`config.mk`:
```
export PLATFORM = ihp-sg13g2
export DESIGN_NAME = ex_mem_skid_reg
export DESIGN_NICKNAME = d
export VERILOG_FILES = /design/src/rtl/ex_mem_skid_reg.sv
export SDC_FILE = /design/constraint.sdc
export NUM_CORES = 1
export LEC_CHECK = 0
export BUFFER_PORTS_ARGS = -buffer_cell sg13g2_buf_2
export CORE_MARGIN = 20
export CORE_UTILIZATION = 54
export DETAILED_ROUTE_END_ITERATION = 7
export GPL_ROUTABILITY_DRIVEN = 0
export PLACE_DENSITY = 0.92
export SYNTH_ARGS = -nofsm -noshare
export SYNTH_HDL_FRONTEND = slang
export SYNTH_SLANG_ARGS = --single-unit
```
`constraint.sdc`:
```
create_clock -name clk -period 1.3 [get_ports clk]
set_input_delay 0.26 -clock clk [delete_from_list [all_inputs] [get_ports clk]]
set_output_delay 0.26 -clock clk [all_outputs]
set_load 0.1 [all_outputs]
```
`src/rtl/ex_mem_skid_reg.sv`:
```
// EX/MEM pipeline register with one-entry skid buffer; ex_ready is registered to cut the ready path.
// Latency: 1 cycle from accept to mem_valid; sustains 1 instr/cycle while mem_ready stays high.
// Backpressure: the skid entry absorbs the instruction already accepted under a registered ex_ready; ex_ready drops while both entries are held.
module ex_mem_skid_reg #(
    parameter int XLEN   = 32,
    parameter int REG_AW = 5
) (
    input  logic              clk,
    input  logic              rst_n,
    input  logic              flush,
    input  logic              ex_valid,
    output logic              ex_ready,
    input  logic              ex_RegWrite,
    input  logic              ex_MemRead,
    input  logic              ex_MemWrite,
    input  logic [REG_AW-1:0] ex_rd_addr,
    input  logic [2:0]        ex_funct3,
    input  logic [XLEN-1:0]   ex_alu_result,
    input  logic [XLEN-1:0]   ex_store_data,
    input  logic [XLEN-1:0]   ex_pc,
    output logic              mem_valid,
    input  logic              mem_ready,
    output logic              mem_RegWrite,
    output logic              mem_MemRead,
    output logic              mem_MemWrite,
    output logic [REG_AW-1:0] mem_rd_addr,
    output logic [2:0]        mem_funct3,
    output logic [XLEN-1:0]   mem_alu_result,
    output logic [XLEN-1:0]   mem_store_data,
    output logic [XLEN-1:0]   mem_pc,
    output logic              fwd_RegWrite
);

    typedef struct packed {
        logic              reg_write;
        logic              mem_read;
        logic              mem_write;
        logic [REG_AW-1:0] rd_addr;
        logic [2:0]        funct3;
        logic [XLEN-1:0]   alu_result;
        logic [XLEN-1:0]   store_data;
        logic [XLEN-1:0]   pc;
    } entry_t;

    typedef enum logic [1:0] {
        EMPTY = 2'd0,
        FULL  = 2'd1,
        SKID  = 2'd2
    } state_t;

    state_t state_q, state_d;
    entry_t main_q, skid_q, ex_entry;
    logic   ex_ready_q;
    logic   accept, consume;
    logic   ld_main_ex, ld_main_skid, ld_skid;

    assign ex_entry = '{reg_write:  ex_RegWrite,
                        mem_read:   ex_MemRead,
                        mem_write:  ex_MemWrite,
                        rd_addr:    ex_rd_addr,
                        funct3:     ex_funct3,
                        alu_result: ex_alu_result,
                        store_data: ex_store_data,
                        pc:         ex_pc};

    assign mem_valid = (state_q != EMPTY);
    assign ex_ready  = ex_ready_q;
    assign accept    = ex_valid & ex_ready_q;
    assign consume   = mem_valid & mem_ready;

    always_comb begin
        state_d      = state_q;
        ld_main_ex   = 1'b0;
        ld_main_skid = 1'b0;
        ld_skid      = 1'b0;
        if (flush) begin
            state_d = EMPTY;
        end else begin
            case (state_q)
                EMPTY: begin
                    if (accept) begin
                        state_d    = FULL;
                        ld_main_ex = 1'b1;
                    end
                end
                FULL: begin
                    if (accept && consume) begin
                        ld_main_ex = 1'b1;
                    end else if (accept) begin
                        state_d = SKID;
                        ld_skid = 1'b1;
                    end else if (consume) begin
                        state_d = EMPTY;
                    end
                end
                SKID: begin
                    if (consume) begin
                        state_d      = FULL;
                        ld_main_skid = 1'b1;
                    end
                end
                default: state_d = EMPTY;
            endcase
        end
    end

    // ex_ready is registered from the next state so it never sees mem_ready combinationally.
    always_ff @(posedge clk or negedge rst_n) begin
        if (!rst_n) begin
            state_q    <= EMPTY;
            ex_ready_q <= 1'b1;
        end else begin
            state_q    <= state_d;
            ex_ready_q <= (state_d != SKID);
        end
    end

    always_ff @(posedge clk or negedge rst_n) begin
        if (!rst_n) begin
            main_q <= '0;
            skid_q <= '0;
        end else begin
            if (ld_main_ex) begin
                main_q <= ex_entry;
            end else if (ld_main_skid) begin
                main_q <= skid_q;
            end
            if (ld_skid) begin
                skid_q <= ex_entry;
            end
        end
    end

    // Control bits are qualified by mem_valid so a stale main entry never looks live.
    assign mem_RegWrite   = mem_valid & main_q.reg_write;
    assign mem_MemRead    = mem_valid & main_q.mem_read;
    assign mem_MemWrite   = mem_valid & main_q.mem_write;
    assign mem_rd_addr    = main_q.rd_addr;
    assign mem_funct3     = main_q.funct3;
    assign mem_alu_result = main_q.alu_result;
    assign mem_store_data = main_q.store_data;
    assign mem_pc         = main_q.pc;

    assign fwd_RegWrite = mem_valid & main_q.reg_write & ~main_q.mem_read;

endmodule

```
== After elaboration in Yosys (flattened, before gate mapping) ==
Cells that the tools add are included.

* Input bits: 112
* Logic and storage cells: 51
* Register bits after elaboration: 217
* Output and inout bits: 110

* Equality and inequality tests: 3
* Reduce and logical (&&, ||, !) cells: 4
* Multiplexer cells: 19
* Bitwise logic cells: 7

{| class="wikitable"
|+ Operator list
! operator !! number
|-
| $mux 107 || 2
|-
| $mux 2 || 6
|-
| $mux 1 || 9
|-
| $and 1x1->1 || 6
|-
| $pmux 2 s3 || 1
|-
| $reduce_bool 2->1 || 2
|-
| $eq 2x1->1 const B || 1
|-
| $eq 2x2->1 const B || 1
|-
| $logic_not 2->1 || 1
|-
| $ne 2x2->1 const B || 1
|-
| $pmux 1 s2 || 1
|-
| $logic_and 1x1->1 || 1
|-
| $not 1->1 || 1
|}

== Logic depth before layout (Yosys ltp) ==
Gate-level depths: netlist of the first run.

* Depth in word-level cells: 8
* Gate-level depth with buffers: 9
* Mapped depth without buffers: 4

== Worst setup path before layout of the first run ==
OpenSTA, ideal clock, no wires.

* Path kind: register -> output
* Start: register state_q[1]
* End: output port fwd_RegWrite
* Data required time: 1.040 ns
* Stages on the path, launching flop included: 4
* Setup slack: -0.207 ns
* Arrival: 1.247 ns
* Cells stage by stage: dfrbpq_1 > buf_8 > nor2_1 > nor3_1

* Longest elaborated chain between the ends: 3

{| class="wikitable"
|+ RTL lines
! element !! line !! RTL
|-
| start, declared || 51 || <nowiki>state_t state_q, state_d;</nowiki>
|-
| start signal, assigned || 113 || <nowiki>state_q <= state_d;</nowiki>
|-
| $reduce_bool 2->1 || 66 || <nowiki>assign mem_valid = (state_q != EMPTY);</nowiki>
|-
| $and 1x1->1 (2 in a row) || 144 || <nowiki>assign fwd_RegWrite = mem_valid & main_q.reg_write & ~main_q.mem_read;</nowiki>
|-
| end, declared || 31 || <nowiki>output logic fwd_RegWrite</nowiki>
|}

Every way passes these cells.

== Worst setup path in the final report of the first run ==
* Start: register ex_ready_q, in the netlist ex_ready
* End: register main_q, in the netlist mem_store_data[24]

* Longest elaborated chain between the ends: 6

{| class="wikitable"
|+ RTL lines
! element !! line !! RTL
|-
| start, declared || 53 || <nowiki>logic ex_ready_q;</nowiki>
|-
| start signal, assigned || 114 || <nowiki>ex_ready_q <= (state_d != SKID);</nowiki>
|-
| $and 1x1->1 * || 68 || <nowiki>assign accept = ex_valid & ex_ready_q;</nowiki>
|-
| $logic_and 1x1->1 || 87 || <nowiki>if (accept && consume) begin</nowiki>
|-
| $mux 1 || 87 ||
|-
| $pmux 1 s2 * || 79 || <nowiki>case (state_q)</nowiki>
|-
| $mux 1 * || 76 || <nowiki>if (flush) begin</nowiki>
|-
| $mux 107 or $reduce_bool 2->1 (tied branches) || -- ||
|-
| end signal, assigned || 124 || <nowiki>main_q <= ex_entry;</nowiki>
|-
| end signal, assigned || 126 || <nowiki>main_q <= skid_q;</nowiki>
|-
| end, declared || 52 || <nowiki>entry_t main_q, skid_q, ex_entry;</nowiki>
|}

Every way passes the cells marked *; elsewhere a longest branch is shown, timed or not.
A chain may end at the register's enable or synchronous reset.

==> results.py, run 1 <==
metrics = {
    "worst_setup_path": {
        "cp_common_cell": "buf_8",
        "crit_arrival_ps": 1380,
        "cp_max_fo": 8,
        "worstPathRequired_ps": 1460,
        "end_kind": "flip-flop",
        "max_stage_delay_ps": 190,
        "slowest_stage": "dfrbpq_1",
        "critPathLaunchType": "flip-flop",
        "path_class": "reg2reg",
        "crit_buf_inv": 4,
        "cp_top_family": "buffers and inverters",
        "crit_chain": "nand2b_2, nor4_2, buf_8, buf_8, buf_8, buf_1, a22oi_1, o21ai_1",
    },
    "floorplanning": {
        "die_area_um2": 47500,
        "taps": 0,
        "die_w_um": 218,
        "num_io_pins": 222,
        "rows": 46,
        "core_area_um2": 30900,
        "die_height_um": 218,
        "start_util_pct": 55.3,
    },
    "yosys": {
        "synth_warnings": 1,
        "synth_area_um2": 17100,
        "syn_area_per_cell_um2": 20.8,
        "synth.distinct_cells": 19,
        "yosysSeqAreaShare_pct": 62.2,
        "ys_ff_latch": 217,
        "syn_inst": 820,
        "synth.net_count": 932,
    },
    "drt": {
        "wl_per_cell_um": 32.1,
        "drtIter0Drc": 353,
        "routed_wl_um": 34100,
        "vias": 6635,
        "vias_per_cell": 6.24,
        "remaining_drc_errors": 0,
        "detailedRoute.firstPassIterationCount": 4,
        "detail-route-antenna-nets": 0,
    },
    "sta": {
        "clock_skew_ps": 5.81,
        "finalSetupTns_ps": 0,
        "timing.hold.ws_ps": 134,
        "setup_viol": 0,
        "maxSlewHeadroom_pct": 90.2,
        "drv_fanout": 0,
        "max_freq_mhz": 818,
        "drv_slew": 0,
        "post-route-period-util_pct": 94.0,
        "hold_violations": 0,
        "fin_crit_ps": 1220,
        "worst_pin_slew_ps": 245,
        "setup_slack_ps": 77.5,
    },
    "global_route": {
        "first_global_vias": 7078,
        "grt_antenna_before_repair": 0,
        "grt_max_degree": 9,
        "grt_pass1_wl_um": 51500,
        "grt.total_usage_pct": 9.26,
        "overflow": 0,
    },
    "clocking": {
        "ctsHtreeMaxLevel": 2,
        "numCtsBuffers": 33,
        "path_clk_slew_ps": 30,
        "clk_path_buf_depth": 3,
        "root_buffer": "buf_8",
        "cts-hold-fix-buffers": 0,
        "cts_tree": "done",
        "clkSinkCount": 217,
        "insertion_delay_ps": 290,
    },
    "power_and_ir_drop": {
        "ir_drop_v": 0.00840,
        "fin_total_pwr_mw": 21.3,
        "p_leak_nw": 840,
        "p_per_area_nw_per_um2": 1040,
    },
    "place": {
        "placed_cell_area_um2": 19100,
        "dp_cells": 1025,
        "hpwl_um": 26100,
        "io_buffers": 221,
        "dp_slack_ps": -223,
    },
    "final_layout": {
        "drive_above_1_share_pct": 31.3,
        "antenna_cells": 0,
        "layout_commonest_cell": "buf_2",
        "nets": 1175,
        "area_growth_pct": 20.5,
        "fin_cells": 1063,
        "final_core_util_pct": 66.7,
        "mostFrequentLayoutCells": "buf_2, dfrbpq_1, mux2_1",
        "post-route-cell-area_um2": 20600,
    },
    "status": {
        "outcome": "complete, no violations",
    },
    "job": {
        "maxCapViolCount": 0,
    },
    "worst_hold_path": {
        "hold_path.class": "in2reg",
    },
}
[layout make-up]
cell class	instances	area, um^2
Inverter	109	593
Fill cell	1288	10300
Timing Repair Buffer	361	3590
Multi-Input combinational cell	341	4330
Sequential cell	217	10600
Clock inverter	1	5.44
Clock buffer	34	1430
[what timing repair did]
| item | CTS | global route |
|---|---|---|
| setup endpoints to repair | 78 | 85 |
| pin swaps | 1 | 2 |
| resized for setup | 3 | 11 |
| setup buffers | 3 | 0 |
[power by group]
group | switching (mW) | internal, mW
clock network | 1.86 | 3.51
logic | 3.01 | 1.25
registers | 0.572 | 11.2
total | 5.44 | 15.9
[flip-flops by register name, indices dropped and copies added, names as in the netlist]
register        flops
mem_funct3          3
mem_pc             32
mem_store_data     32
state_q             2
ex_ready            1
mem_alu_result     32
main_q              3
mem_rd_addr         5
skid_q            107
[logic make-up (layout without fill, tap and decap cells)]
family | count (synthesis) | in the layout | share of synthesized area (%)
AND/OR/NAND/NOR | 16 | 16 | 0.945
multiplexers | 112 | 112 | 11.9
buffers and inverters | 262 | 505 | 12.5
AO/OA/AOI/OAI | 213 | 213 | 12.4
flip-flops | 217 | 217 | 62.2
[final timing paths]
| kind | end | cells after the start | start | slack (ps) |
|---|---|---|---|---|
| setup / recovery | mem_store_data[24] | 8 | ex_ready | 80 |
| hold / removal | state_q[0] | 2 | flush | 130 |
| setup reg to reg | mem_store_data[24] | 8 | ex_ready | 80 |
| hold reg to reg | mem_store_data[5] | 2 | mem_store_data[5] | 290 |
| max in group asynchronous | mem_funct3[1] | 3 | rst_n | 600 |
| min in group asynchronous | mem_store_data[25] | 2 | rst_n | 350 |
[cell usage after synthesis]
master    count  share of area (%)
nor2b_2       2               0.15
buf_16        5                1.3
buf_2        17               0.90
buf_4         5               0.42
mux2_1      112                 12
or2_1         1              0.053
nor4_2        1               0.13
nor3_1        2               0.11
o21ai_1     107                5.7
and3_1        1              0.074
nand2b_2      1              0.085
nor2_1        5               0.21
a22oi_1     106                6.7
nand2_1       2              0.085
inv_1       109                3.5
dfrbpq_1    217                 62
nand2b_1      1              0.053
buf_1       115                4.9
buf_8        11                1.5
[layer usage]
metal	GRT usage (%)	up-vias	wire [um]
Metal5	0	-	28
Metal4	0.0555	8	706
Metal3	15.4	140	15900
Metal2	22.3	3109	17500
Metal1	-	3378	-
(Power assumes the default switching activity.)
==> run 2, diff against run 1 <==
- CORE_UTILIZATION: 54 -> 25
- PLACE_DENSITY: 0.92 -> 0.54
==> run 2 against run 1 <==
  * Critical path depth down 4
  * Final area up 1.3%
  * Sequential share of layout area down 0.68 points
  * Routed wire length up 6.5%
  * Clock power up 2%
  * Maximum frequency up 1.0%
  * Global-route usage down 4.1 points
  * Utilization down 36 points
  * Clock-buffer cell count unchanged
  * Critical path type is now reg2out
  * Largest cell class unchanged
  * Largest power group unchanged
==> results.py, run 2 (synthesized netlist as in run 1, its figures left out) <==
metrics = {
    "place": {
        "hpwl_um": 28400,
        "dp_cells": 1027,
        "io_buffers": 221,
    },
    "clocking": {
        "cts_tree": "done",
        "cts-hold-fix-buffers": 0,
        "path_clk_slew_ps": 30,
        "clk_path_buf_depth": 3,
        "clkSinkCount": 217,
        "numCtsBuffers": 33,
        "ctsHtreeMaxLevel": 2,
        "root_buffer": "buf_8",
        "insertion_delay_ps": 300,
    },
    "power_and_ir_drop": {
        "p_int_mw": 16.0,
        "swShare_pct": 25.5,
        "p_leak_nw": 3050,
        "p_seq_share_pct": 54.6,
        "power.switching_mw": 5.47,
        "p_per_area_nw_per_um2": 1030,
        "pwr-share-clk_pct": 25.4,
        "fin_total_pwr_mw": 21.4,
        "ir_drop_v": 0.00940,
        "combPwrFrac_pct": 20.0,
    },
    "drt": {
        "vias": 6383,
        "wl_per_cell_um": 34.1,
        "detail-route-antenna-nets": 0,
        "detailedRoute.firstPassIterationCount": 4,
        "routed_wl_um": 36300,
        "remaining_drc_errors": 0,
        "vias_per_cell": 5.99,
        "drtIter0Drc": 253,
    },
    "floorplanning": {
        "die_height_um": 301,
        "taps": 0,
        "rows": 68,
        "num_io_pins": 222,
        "die_w_um": 301,
        "die_area_um2": 90900,
        "start_util_pct": 25.5,
        "core_area_um2": 67100,
    },
    "sta": {
        "clock_skew_ps": 9.25,
        "max_freq_mhz": 826,
        "worst_pin_slew_ps": 251,
        "drv_fanout": 0,
        "maxSlewHeadroom_pct": 90.0,
        "hold_violations": 0,
        "post-route-period-util_pct": 93.1,
        "fin_crit_ps": 1210,
        "drv_slew": 0,
        "timing.hold.ws_ps": 118,
        "setup_viol": 0,
    },
    "worst_setup_path": {
        "critPathLaunchType": "flip-flop",
        "crit_arrival_ps": 950,
        "worstPathRequired_ps": 1040,
        "end_kind": "primary output",
        "cp_max_fo": 7,
        "path_class": "reg2out",
    },
    "final_layout": {
        "largest_register_ffs": 107,
        "fin_cells": 1066,
        "top_register": "skid_q",
        "n_fill_cell": 4346,
        "nets": 1178,
        "multi_input_area_um2": 4330,
        "area_growth_pct": 22.1,
        "drive_above_1_share_pct": 31.7,
        "mostFrequentLayoutCells": "buf_2, dfrbpq_1, mux2_1",
        "final_core_util_pct": 31.1,
        "antenna_cells": 0,
        "ff_latch_area_um2": 10600,
        "layout_commonest_cell": "buf_2",
    },
    "job": {
        "maxCapViolCount": 0,
    },
    "global_route": {
        "grt_max_degree": 9,
        "metal4_usage_pct": 0,
        "grtUsagemetal2_pct": 11.1,
        "grt.busiest_layer": "Metal2",
        "metal3_usage_pct": 9.55,
        "grt.total_usage_pct": 5.13,
        "first_global_vias": 7236,
        "overflow": 0,
        "grt_pass1_wl_um": 53600,
        "grt_antenna_before_repair": 0,
    },
    "status": {
        "outcome": "complete, no violations",
    },
    "worst_hold_path": {
        "hold_path.class": "in2reg",
    },
}
## run 2: cell count changes in the layout (fill, tap and decap cells not counted), sizes merged
cell / change
buf: +3
## run 2: what timing repair did
item,4_1_cts,5_1_grt
setup buffers,1,3
endpoints found under the setup margin,43,110
resized for setup,4,17
pin swaps,1,2
hold endpoints to repair,0,0
## run 2: layout make-up
| type | count | share of cell area (%) |
|---|---|---|
| sequential | 217 | 51.0 |
| timing repair buffer | 364 | 18.5 |
| clock buffer | 34 | 6.87 |
| multi-input combinational | 341 | 20.7 |
| clock inverter | 1 | 0.0261 |
| inverter | 109 | 2.84 |
## run 2: per-stage QoR
| stage | setup slack (ps) | TNS, ps | cell area [um^2] |
|---|---|---|---|
| 4_1_cts | 7.41 | 0 | 20700 |
| 3_5_place_dp | -101 | -5210 | 19300 |
| 5_1_grt | -7.46 | -7.46 | 20900 |
| 6_report | 89.8 | 0 | 20900 |
| 2_1_floorplan | 98.3 | 0 | 17100 |
| 3_3_place_gp | -79.4 | -4960 | 19300 |
## run 2: routing by layer
layer	wire length, um	vias to the layer above
Metal4	217	0
Metal5	0	-
Metal2	17500	2947
Metal1	-	3381
Metal3	18700	55
## run 2: power groups by stage
| stage | registers (mW) | clock network, mW | logic [mW] |
|---|---|---|---|
| after floorplan | 11.6 | 0 | 3.48 |
| after global placement | 11.8 | 0 | 4.27 |
| after detailed placement | 11.8 | 0 | 4.28 |
| after CTS | 11.7 | 5.55 | 4.30 |
| after global routing | 11.8 | 5.78 | 4.53 |
| final | 11.7 | 5.45 | 4.29 |
## run 2: final timing paths
path,from,end,slack (ps),cells past startpoint
min,flush,state_q[0],120,2
max in group asynchronous,rst_n,mem_alu_result[30],590,3
min in group asynchronous,rst_n,skid_q[101],260,1
max,state_q[1],mem_valid,90,4
max reg2reg,ex_ready,skid_q[11],100,6
min reg2reg,mem_rd_addr[4],mem_rd_addr[4],290,2
## run 2: critical path, cell delays in order (launching register included)
cell	delay, ps
dfrbpq_2	210
nor2_1	70
buf_4	130
inv_1	40
buf_2	190
==> run 3, diff against run 2 <==
- CORE_UTILIZATION: 25 -> 45
- PLACE_DENSITY: 0.54 -> 0.8
- RECOVER_POWER: not set -> 25
==> run 3 against run 2 <==
  * Final area is 1.8% lower
  * Clock-buffer cell count stayed put
  * Utilization grew 25 points
  * Register-to-register slack lost 20 ps
  * Global-route usage is 2.7 points higher
  * Clock skew is 2.6 ps lower
  * Sequential share of layout area rose by 0.92 points
  * Final cell count down 0.75%
  * Critical path depth rose by 4
  * Maximum frequency is 1.0% lower
  * Largest cell class unchanged
==> results.py, run 3 (synthesized netlist as in run 1, its figures left out) <==
metrics = {
    "status": {
        "outcome": "complete, no violations",
    },
    "sta": {
        "setup_viol": 0,
        "maxSlewHeadroom_pct": 90.6,
        "drv_fanout": 0,
        "max_freq_mhz": 818,
        "hold_violations": 0,
        "drv_slew": 0,
        "clock_skew_ps": 6.66,
        "worst_pin_slew_ps": 236,
        "fin_crit_ps": 1220,
        "post-route-period-util_pct": 94.1,
        "finalSetupTns_ps": 0,
    },
    "final_layout": {
        "largest_register_ffs": 107,
        "layout_commonest_cell": "buf_2",
        "drive_above_1_share_pct": 30.4,
        "antenna_cells": 0,
        "nets": 1170,
        "mostFrequentLayoutCells": "buf_2, dfrbpq_1, mux2_1",
        "area_growth_pct": 19.9,
        "top_register": "skid_q",
    },
    "power_and_ir_drop": {
        "fin_total_pwr_mw": 21.3,
        "p_per_area_nw_per_um2": 1040,
        "p_leak_nw": 1190,
        "ir_drop_v": 0.0121,
    },
    "floorplanning": {
        "taps": 0,
        "die_height_um": 235,
        "start_util_pct": 46.5,
        "num_io_pins": 222,
        "rows": 50,
        "die_w_um": 235,
        "core_area_um2": 36700,
        "die_area_um2": 55200,
    },
    "global_route": {
        "overflow": 0,
        "grt_pass1_wl_um": 50400,
        "grt.total_usage_pct": 7.82,
        "first_global_vias": 7086,
        "grt_max_degree": 9,
        "grt_antenna_before_repair": 0,
    },
    "worst_hold_path": {
        "hold_path.class": "in2reg",
        "hp-start": "flush",
    },
    "clocking": {
        "ctsHtreeMaxLevel": 2,
        "clk_path_buf_depth": 3,
        "path_clk_slew_ps": 30,
        "insertion_delay_ps": 300,
        "clkSinkCount": 217,
        "cts_tree": "done",
        "root_buffer": "buf_8",
        "numCtsBuffers": 33,
    },
    "worst_setup_path": {
        "cp_max_fo": 8,
        "worstPathRequired_ps": 1460,
        "slowest_stage": "dfrbpq_1",
        "cp_common_cell": "buf_1",
        "critPathLaunchType": "flip-flop",
        "cp_top_family": "buffers and inverters",
        "timing.rr.start": "ex_ready",
        "path_class": "reg2reg",
        "end_kind": "flip-flop",
        "max_stage_delay_ps": 180,
        "crit_buf_inv": 4,
        "crit_arrival_ps": 1380,
        "crit_chain": "nand2b_2, nor4_2, buf_1, buf_1, buf_8, buf_2, a22oi_1, o21ai_1",
        "crit_start": "ex_ready",
    },
    "drt": {
        "wl_per_cell_um": 31.5,
        "vias_per_cell": 6.05,
        "detailedRoute.firstPassIterationCount": 4,
        "detail-route-antenna-nets": 0,
        "remaining_drc_errors": 0,
        "drtIter0Drc": 258,
        "routed_wl_um": 33300,
        "vias": 6405,
    },
    "place": {
        "io_buffers": 221,
        "hpwl_um": 26100,
    },
    "job": {
        "maxCapViolCount": 0,
    },
}
-- run 3: per-stage QoR --
stage | worst slack, ps | instance area (um^2) | hold slack (ps) | utilization (%) | instances
floorplan | 98.3 | 17100 | 274 | - | 820
global placement | -49.3 | 19100 | 288 | 52.0 | 1020
detailed placement | -97.2 | 19100 | 291 | 52.0 | 1021
CTS | 20.1 | 20600 | 105 | 56.0 | 1058
global route | -2.76 | 20500 | 106 | 55.8 | 1058
finish | 77.2 | 20500 | 129 | 55.8 | 1058
-- run 3: path summary, 6_finish.rpt --
check	endpoint	slack, ps	depth (start not counted)
max	mem_store_data[30]	80	8
min	state_q[0]	130	2
max reg2reg	mem_store_data[30]	80	8
min reg2reg	mem_pc[17]	300	2
max in group asynchronous	skid_q[11]	310	4
min in group asynchronous	skid_q[70]	380	2
-- run 3: worst register-to-register path, delay by kind of cell, from the launching register on --
family,cells,stage delay [ps]
and+or+nand+nor,2,270
DFF,1,180
buffers and inverters,4,460
AOI/OAI and AO/OA,2,170
-- run 3: where the power goes --
group	internal, mW	total, mW	switching [mW]
Sequential	11.2	11.7	0.555
Combinational	1.21	4.18	2.97
Clock	3.51	5.37	1.86
Total	15.9	21.3	5.38
-- run 3: layer usage --
| metal | global-route usage, % | wire length [um] |
|---|---|---|
| Metal4 | 0.0636 | 387 |
| Metal2 | 17.7 | 16400 |
| Metal5 | 0 | 0 |
| Metal3 | 13.9 | 16500 |
-- run 3: what timing repair did --
action	in CTS	in global routing
hold buffers	0	0
gates resized for setup	3	3
pin swaps	1	1
setup buffers	2	0
endpoints found under the setup margin	17	49
-- run 3: cell type report --
cell class | instances | area, um^2
inverter | 109 | 593
multi-input combinational | 341 | 4330
sequential | 217 | 10600
clock buffer | 34 | 1430
clock inverter | 1 | 5.44
timing repair buffer | 356 | 3500
fill | 1856 | 16300
